--- src/rtl/rr_stream_mux_pkg.sv ---
// Shared constants and helpers for the round-robin stream multiplexer.
package rr_stream_mux_pkg;

    localparam int DEFAULT_W = 16;

    // Channel index width; a single channel still needs one bit.
    function automatic int sel_width(input int n);
        return (n > 1) ? $clog2(n) : 1;
    endfunction

endpackage

--- src/rtl/rr_stream_mux_arbiter.sv ---
// Combinational N-way arbiter: round-robin from ptr upward, or fixed priority from index 0.
module rr_arbiter
    import rr_stream_mux_pkg::*;
#(
    parameter int N    = 4,
    parameter int RR   = 1,
    parameter int SELW = sel_width(N)
) (
    input  logic [N-1:0]    req,
    input  logic [SELW-1:0] ptr,
    output logic [N-1:0]    gnt,
    output logic [SELW-1:0] gnt_idx,
    output logic            any
);

    localparam logic [SELW:0] N_L = (SELW + 1)'(N);

    logic [SELW-1:0] base;
    logic [2*N-1:0]  req_dbl;
    logic [N-1:0]    rot;
    logic [SELW-1:0] off;
    logic            found;
    logic [SELW:0]   sum;

    assign base    = (RR != 0) ? ptr : '0;
    assign req_dbl = {req, req};
    assign any     = |req;

    // Rotating the doubled vector by base puts the search start at bit 0.
    always_comb begin
        rot = '0;
        for (int i = 0; i < N; i++) begin
            rot[i] = req_dbl[int'(base) + i];
        end
    end

    always_comb begin
        off   = '0;
        found = 1'b0;
        for (int i = 0; i < N; i++) begin
            if (!found && rot[i]) begin
                off   = SELW'(i);
                found = 1'b1;
            end
        end
    end

    always_comb begin
        sum = {1'b0, base} + {1'b0, off};
        if (sum >= N_L) begin
            sum = sum - N_L;
        end
        gnt_idx = sum[SELW-1:0];
    end

    always_comb begin
        gnt = '0;
        for (int i = 0; i < N; i++) begin
            if (any && (gnt_idx == SELW'(i))) begin
                gnt[i] = 1'b1;
            end
        end
    end

endmodule

--- src/rtl/rr_stream_mux.sv ---
// N:1 stream multiplexer with round-robin or fixed-priority arbitration and a registered output.
module rr_stream_mux
    import rr_stream_mux_pkg::*;
#(
    parameter int W    = DEFAULT_W,
    parameter int N    = 4,
    parameter int RR   = 1,
    parameter int SELW = sel_width(N)
) (
    input  logic            clk,
    input  logic            rst_n,
    input  logic [N*W-1:0]  in_data,
    input  logic [N-1:0]    in_valid,
    output logic [N-1:0]    in_ready,
    output logic [W-1:0]    out_data,
    output logic            out_valid,
    input  logic            out_ready,
    output logic [SELW-1:0] out_sel
);

    // Handshake: a word moves across a port only in a cycle where its valid and
    // ready are both high; a source holds valid/data stable until that happens,
    // and ready may depend combinationally on valid but never the reverse.

    localparam logic [SELW-1:0] LAST = SELW'(N - 1);

    logic            load;
    logic [N-1:0]    gnt;
    logic [SELW-1:0] gnt_idx;
    logic            any;
    logic [SELW-1:0] ptr;
    logic [W-1:0]    sel_word;

    rr_arbiter #(
        .N    (N),
        .RR   (RR),
        .SELW (SELW)
    ) u_arb (
        .req     (in_valid),
        .ptr     (ptr),
        .gnt     (gnt),
        .gnt_idx (gnt_idx),
        .any     (any)
    );

    assign load     = rst_n && (!out_valid || out_ready);
    assign in_ready = load ? gnt : '0;

    always_comb begin
        sel_word = '0;
        for (int i = 0; i < N; i++) begin
            if (gnt[i]) begin
                sel_word = sel_word | in_data[i*W +: W];
            end
        end
    end

    always_ff @(posedge clk) begin
        if (!rst_n) begin
            out_valid <= 1'b0;
            out_data  <= '0;
            out_sel   <= '0;
            ptr       <= '0;
        end else if (load) begin
            if (any) begin
                out_data  <= sel_word;
                out_sel   <= gnt_idx;
                out_valid <= 1'b1;
                // Wrap at N-1 rather than at the index width's natural limit.
                if ((RR != 0) && (N > 1)) begin
                    ptr <= (gnt_idx == LAST) ? '0 : gnt_idx + 1'b1;
                end
            end else begin
                out_valid <= 1'b0;
            end
        end
    end

endmodule
--- config.mk ---
export PLATFORM = asap7
export DESIGN_NAME = rr_stream_mux
export DESIGN_NICKNAME = d
export VERILOG_FILES = /design/src/rtl/rr_stream_mux_pkg.sv /design/src/rtl/rr_stream_mux_arbiter.sv /design/src/rtl/rr_stream_mux.sv
export SDC_FILE = /design/constraint.sdc
export NUM_CORES = 1
export LEC_CHECK = 0
export ABC_CLOCK_PERIOD_IN_PS = 380
export BUFFER_PORTS_ARGS = -buffer_cell BUFx4_ASAP7_75t_R
export CAP_MARGIN = 20
export CELL_PAD_IN_SITES_DETAIL_PLACEMENT = 0
export CELL_PAD_IN_SITES_GLOBAL_PLACEMENT = 1
export CORE_MARGIN = 1
export CORE_UTILIZATION = 31
export CORNER = WC
export DETAILED_ROUTE_END_ITERATION = 7
export PLACE_DENSITY = 0.87
export SYNTH_ARGS = -nofsm -noshare
export SYNTH_HDL_FRONTEND = slang
export SYNTH_SLANG_ARGS = --single-unit
--- constraint.sdc ---
# times in ps, capacitances in fF
create_clock -name clk -period 380 [get_ports clk]
set_input_delay 19 -clock clk [delete_from_list [all_inputs] [get_ports clk]]
set_output_delay 19 -clock clk [all_outputs]
set_load 1 [all_outputs]
### After elaboration in Yosys (flattened, before gate mapping)

Cells that the tools add are included.

| storage, ports and cells | value |
|---|---|
| flip-flop bits (word level) | 21 |
| output and inout port bits | 23 |
| word-level logic and storage cells | 66 |

| operators by class | value |
|---|---|
| add/subtract/negate cells | 6 |
| $lt $le $gt $ge | 5 |
| equal/unequal tests | 3 |
| muxes and demuxes | 29 |
| bitwise gates (word level) | 3 |
| reduce and logical (&&, ||, !) cells | 16 |

Operator list:

| operator | number |
|---|---|
| 32-bit by 5-bit < comparator with 1-bit output (second input constant) | 3 |
| 16-bit 2-to-1 mux | 4 |
| 16-bit bitwise OR | 3 |
| 1-bit 2-to-1 mux | 16 |
| 1-bit binary-select mux with 3-bit select | 3 |
| 1-bit logical AND | 8 |
| 2-bit 2-to-1 mux | 4 |
| 2-bit by 2-bit adder with 3-bit output (second input constant) | 2 |
| 2-bit == test (second input constant) | 2 |
| 1-bit zero test | 4 |
| 2-bit by 4-bit < comparator with 1-bit output (second input constant) | 1 |
| 4-bit 2-to-1 mux | 1 |
| 4-bit OR reduction | 1 |
| 2-bit by 1-bit adder with 3-bit output (second input constant) | 1 |
| 2-bit by 2-bit adder with 3-bit output | 1 |
| 3-bit greater-or-equal comparator (second input constant) | 1 |
| 2-bit by 1-bit adder with 2-bit output (second input constant) | 1 |
| 1-bit binary-select mux with 2-bit select | 1 |
| 2-bit by 1-bit == test with 1-bit output (second input constant) | 1 |
| 2-bit zero test | 1 |
| 2-bit AND reduction | 1 |
| 2-bit by 1-bit subtractor with 2-bit output (second input constant) | 1 |
| 1-bit logical OR | 1 |

### Depth between registers and ports, before layout

| logic depth | value |
|---|---|
| word-level depth | 25 |
| mapped depth | 7 |
| gate-level depth less buffers | 5 |

### Hierarchy

A second synthesis with hierarchy kept.

| second synthesis, totals | value |
|---|---|
| cell total of the unflattened synthesis | 192 |
| area total of the unflattened synthesis | 23.663 um^2 |

Modules (own cells, without submodules):

| module | instances | cells each | area each (um^2) |
|---|---|---|---|
| rr_stream_mux | 1 | 153 | 19.479 |
| rr_arbiter | 1 | 39 | 4.184 |

### Worst setup path before layout

No wires, ideal clock.

| timing | value |
|---|---|
| path kind | flip-flop to flip-flop |
| start point | register ptr[0] |
| end point | register out_data[10] |
| library setup time | 9.2 ps |
| arrival time | 358.7 ps |
| data required time | 370.8 ps |
| slack | 12.1 ps |
| cell stages (with the launch flop) | 8 |
| buffers on the path | 2 |
| clock period less this slack | 367.9 ps |
| cells stage by stage | DFFHQNx1 BUFx4f INVx2 AO21x1 AO32x2 BUFx6f AO222x2 OA21x2 |

| between the ends | value |
|---|---|
| longest elaborated chain between the ends | 25 |
| elaborated cells between the ends (all ways) | 49 |
| classes of those cells | add/sub (5); order compare (1); eq/ne (3); mux (26); bitwise (3); reduce/logical (11) |

Ends and longest elaborated chain:

| element | RTL line | source |
|---|---|---|
| from (decl) | rr_stream_mux.sv:31 | `logic [SELW-1:0] ptr;` |
| from (signal assigned) | rr_stream_mux.sv:71 | `ptr <= (gnt_idx == LAST) ? '0 : gnt_idx + 1'b1;` |
| 2-bit by 1-bit adder with 3-bit output or 1-bit binary-select mux with 2-bit select (tied branches) | rr_stream_mux_arbiter.sv:33 | `rot[i] = req_dbl[int'(base) + i];` |
| 1-bit binary-select mux with 3-bit select or 1-bit 2-to-1 mux (tied branches) | rr_stream_mux_arbiter.sv:33 |  |
| 1-bit 2-to-1 mux, on equally long branches | rr_stream_mux_arbiter.sv:33, rr_stream_mux_arbiter.sv:41 |  |
| 1-bit 2-to-1 mux (implied by the code) or 1-bit zero test (tied branches) | rr_stream_mux_arbiter.sv:33, rr_stream_mux_arbiter.sv:41 |  |
| 1-bit logical AND | rr_stream_mux_arbiter.sv:41 | `if (!found && rot[i]) begin` |
| 1-bit 2-to-1 mux | rr_stream_mux_arbiter.sv:41 |  |
| 1-bit zero test | rr_stream_mux_arbiter.sv:41 |  |
| 1-bit logical AND | rr_stream_mux_arbiter.sv:41 |  |
| [9 not listed] | - |  |
| 1-bit 2-to-1 mux | rr_stream_mux_arbiter.sv:59 | `if (any && (gnt_idx == SELW'(i))) begin` |
| 16-bit 2-to-1 mux | rr_stream_mux.sv:52 | `if (gnt[i]) begin` |
| 16-bit bitwise OR | rr_stream_mux.sv:53 | `sel_word = sel_word \| in_data[i*W +: W];` |
| 16-bit 2-to-1 mux | rr_stream_mux.sv:52 |  |
| 16-bit bitwise OR | rr_stream_mux.sv:53 |  |
| 16-bit 2-to-1 mux | rr_stream_mux.sv:52 |  |
| 16-bit bitwise OR | rr_stream_mux.sv:53 |  |
| 16-bit 2-to-1 mux * | rr_stream_mux.sv:52 |  |
| to (signal assigned) | rr_stream_mux.sv:66 | `out_data <= sel_word;` |
| to (decl) | rr_stream_mux.sv:15 | `output logic [W-1:0] out_data,` |

Mark *: on every way between the ends. The rest lies on a longest branch, timed or not. The select of a mux whose other input is x is not followed.
A chain may end at the register's enable or synchronous reset.

### Final worst setup path

| timing | value |
|---|---|
| start point | register ptr[1] |
| end point | output in_ready[1] |

| between the ends | value |
|---|---|
| longest elaborated chain between the ends | 19 |
| elaborated cells between the ends (all ways) | 34 |
| classes of those cells | add/sub (5); order compare (1); eq/ne (1); mux (20); reduce/logical (7) |

Ends and longest elaborated chain:

| element | RTL line | source |
|---|---|---|
| 2-bit by 1-bit adder with 3-bit output or 1-bit binary-select mux with 2-bit select (tied branches) | rr_stream_mux_arbiter.sv:33 |  |
| 1-bit binary-select mux with 3-bit select or 1-bit 2-to-1 mux (tied branches) | rr_stream_mux_arbiter.sv:33 |  |
| 1-bit 2-to-1 mux, on equally long branches | rr_stream_mux_arbiter.sv:33, rr_stream_mux_arbiter.sv:41 |  |
| 1-bit 2-to-1 mux (implied by the code) or 1-bit zero test (tied branches) | rr_stream_mux_arbiter.sv:33, rr_stream_mux_arbiter.sv:41 |  |
| 1-bit logical AND | rr_stream_mux_arbiter.sv:41 |  |
| 1-bit 2-to-1 mux | rr_stream_mux_arbiter.sv:41 |  |
| 1-bit zero test | rr_stream_mux_arbiter.sv:41 |  |
| 1-bit logical AND | rr_stream_mux_arbiter.sv:41 |  |
| [3 not listed] | - |  |
| 2-bit 2-to-1 mux | rr_stream_mux_arbiter.sv:41 |  |
| 2-bit by 2-bit adder with 3-bit output * | rr_stream_mux_arbiter.sv:49 | `sum = {1'b0, base} + {1'b0, off};` |
| 3-bit greater-or-equal comparator or 2-bit by 1-bit subtractor with 2-bit output (tied branches) | rr_stream_mux_arbiter.sv:50, rr_stream_mux_arbiter.sv:51 |  |
| 2-bit 2-to-1 mux * | rr_stream_mux_arbiter.sv:50 | `if (sum >= N_L) begin` |
| 2-bit by 1-bit == test with 1-bit output * | rr_stream_mux_arbiter.sv:59 |  |
| 1-bit logical AND * | rr_stream_mux_arbiter.sv:59 |  |
| 1-bit 2-to-1 mux * | rr_stream_mux_arbiter.sv:59 |  |
| 4-bit 2-to-1 mux * | rr_stream_mux.sv:47 | `assign in_ready = load ? gnt : '0;` |
| to (decl) | rr_stream_mux.sv:14 | `output logic [N-1:0] in_ready,` |

Marks and branches as above.

==> flow_metrics.tcl <==
set metrics [dict create \
    critPathLaunchType "flop" \
    port_buffers 93 \
    status "finished with violations" \
    critPathTopFamily "simple AND/OR/NAND/NOR gates" \
    setup_viol 20 \
    post_dp_cell_area_sq_um 32.6 \
    grt_pass1_vias 2069 \
    synthTopCellsByCount "38 x AO21x1, 25 x OA21x2, 23 x INVx1" \
    die_area_sq_um 109 \
    grtUsageTotal_pct 6.67 \
    maxSlewHeadroom_pct 64.2 \
    async_flop_share_pct 0 \
    viasPerCell 6.28 \
    vias 2162 \
    vdd_drop_max_uv 1420 \
    cts.path.max_buffers 2 \
    p_leak_nw 428 \
    final.setup_skew_ps 6.01 \
    drv_cap 0 \
    overflow 0 \
    cts.sinks 21 \
    hp-class "in -> reg" \
    wl_per_cell_um 1.77 \
    yosys-top-cells-area "DFFHQNx1 28%, AO21x1 15%, AO222x2 13%" \
    diodes 0 \
    rsz0062_at_grt "yes" \
    synth.distinct_cells 29 \
    htreeDepth 1 \
    dp_hpwl_um 474 \
    cts-root-buf "BUFx2" \
    grt_max_degree 21 \
    finalNonFillerCells 344 \
    core_area_sq_um 70.5 \
    synth_top_area_share_pct 27.6 \
    synth_most_common_cell "AO21x1" \
    drt_iter0_drc 33 \
    hold_slack_ps 17.8 \
    grt_pass1_wl_um 946 \
    fp.dieH_um 10.5 \
    hold_viol 0 \
    synth_seq_cells 21 \
    synthCells 179 \
    yosys.area.top_type "DFFHQNx1" \
    boundaryPins 94 \
    synthFlopType "DFFHQNx1" \
    cp_data_arrival_time_ps 399 \
    place_ws_ps 8.06 \
    synth_area_per_cell_sq_um 0.124 \
    netlist_area_sq_um 22.1 \
    numCtsBuffers 3 \
    clk_pin_slew_ps 54 \
    drive_above_1_share_pct 62.8 \
    initial_core_util_pct 31.4 \
    period_needed_ps 418 \
    drt_pass1_iterations 4 \
    drc 0 \
    path_class "reg -> out" \
    max_freq_ghz 2.39 \
    tritoncts "built" \
    nets 354 \
    row_count 31 \
    yosysWarnings 1 \
    seq_area_frac_synth_pct 27.6 \
    post-route-period-util_pct 110 \
    setup_ws_ps -38.4 \
    crit_chain "BUFx6f -> NAND2x2 -> AO22x2 -> AOI22x1 -> AND3x1 -> AND3x1 -> BUFx4f" \
    drv_slew 0 \
    dp_cells 328 \
    worstPathRequired_ps 361 \
    gp_congestion 0.530 \
    crit_buf_inv 2 \
    post-route-util_pct 48.6 \
    syn-num-nets 250 \
    path_common_cell "AND3x1" \
    areaGrowthSynthToFinish_pct 54.7 \
    crit_slowest_cell "DFFHQNx1" \
    clkLatencyLatePin_ps 69 \
    drt-total-wl_um 608 \
    stdcell_area_sq_um 34.3 \
    n_fill_cell 391 \
    path_max_fanout 4 \
    postRouteAntennaNets 0 \
    powerDensity_nw_per_um2 5280 \
    tightestPinTransition_ps 115 \
    violations "negative setup slack" \
    crit_path_end_kind "output pin" \
    slowest_delay_ps 90 \
    chipWidth_um 10.5 \
]
-- kinds of logic (layout without fill, tap and decap cells) --
| kind of cell | count (synthesis) | after routing | share of synthesized area, % |
|---|---|---|---|
| compound gates | 95 | 95 | 49.8 |
| buf+inv | 39 | 142 | 12.1 |
| simple gates | 24 | 24 | 10.5 |
| flops | 21 | 21 | 27.6 |
-- layer usage --
layer	wire length (um)	up-vias	track usage (%)
M6	0	0	0
M3	253	144	11.8
M2	222	1083	13.8
M1	-	870	-
M4	72	65	3.60
M5	60	0	3.79
M7	0	-	0
-- report_power, final --
part / switching (mW) / internal, mW / total (mW)
combinational: 0.0352 / 0.0580 / 0.0936
clock: 0.0151 / 0.00836 / 0.0234
sequential: 0.00267 / 0.0612 / 0.0639
total: 0.0530 / 0.128 / 0.181
-- per-stage QoR --
step | setup TNS (ps) | power (mW)
floorplan | 0 | 0.122
global placement | 0 | 0.153
detailed placement | 0 | 0.153
CTS | -509 | 0.181
global route | -725 | 0.187
finish | -523 | 0.181
-- registers in the layout, summed over array words and instances (netlist names) --
name,cells
out_valid,1
out_data,16
out_sel,2
ptr,2
-- cell type report --
class	instances	area (sq um)	area share (%)
clock buffers	4	0.292	0.851
inverters	24	1.11	3.23
multi-input cells	119	13.4	39.2
flip-flops and latches	21	6.12	17.9
well taps	62	1.81	5.28
repair buffers	114	11.5	33.6
-- placed cells by master, fill, tap and decap left out, types with 3 or more instances in the layout --
master    Yosys  layout
DFFHQNx1     21      21
BUFx4         0      89
OR2x2         3       3
BUFx4f        1       4
NAND2x1       5       4
AO222x2      16      16
BUFx3         3       3
AND3x1        4       4
AO21x1       38      38
OA21x2       25      25
INVx1        23      22
AND2x2        4       4
BUFx2         5      18
-- worst register-to-register path: cells and delay by family (launching register included) --
family,cells,stage delay [ps]
AOI/OAI and AO/OA,4,220
buffers and inverters,3,100
DFF,1,90
-- final timing paths --
path | from | endpoint | slack, ps | cells past startpoint
setup reg to reg | ptr[1] | out_data[5] | -28 | 7
setup / recovery | ptr[1] | in_ready[1] | -38 | 7
hold / removal | in_data[31] | out_data[15] | 18 | 3
hold reg to reg | out_sel[1] | out_sel[1] | 77 | 1
-- repair_timing --
action,4_1_cts,5_1_grt
pin swaps,7,4
endpoints found under the hold margin,1,0
setup endpoints to repair,4,20
hold buffers,1,0
resized for setup,15,1
setup buffers,8,3
No activity file was read; power rests on OpenSTA's default activity.
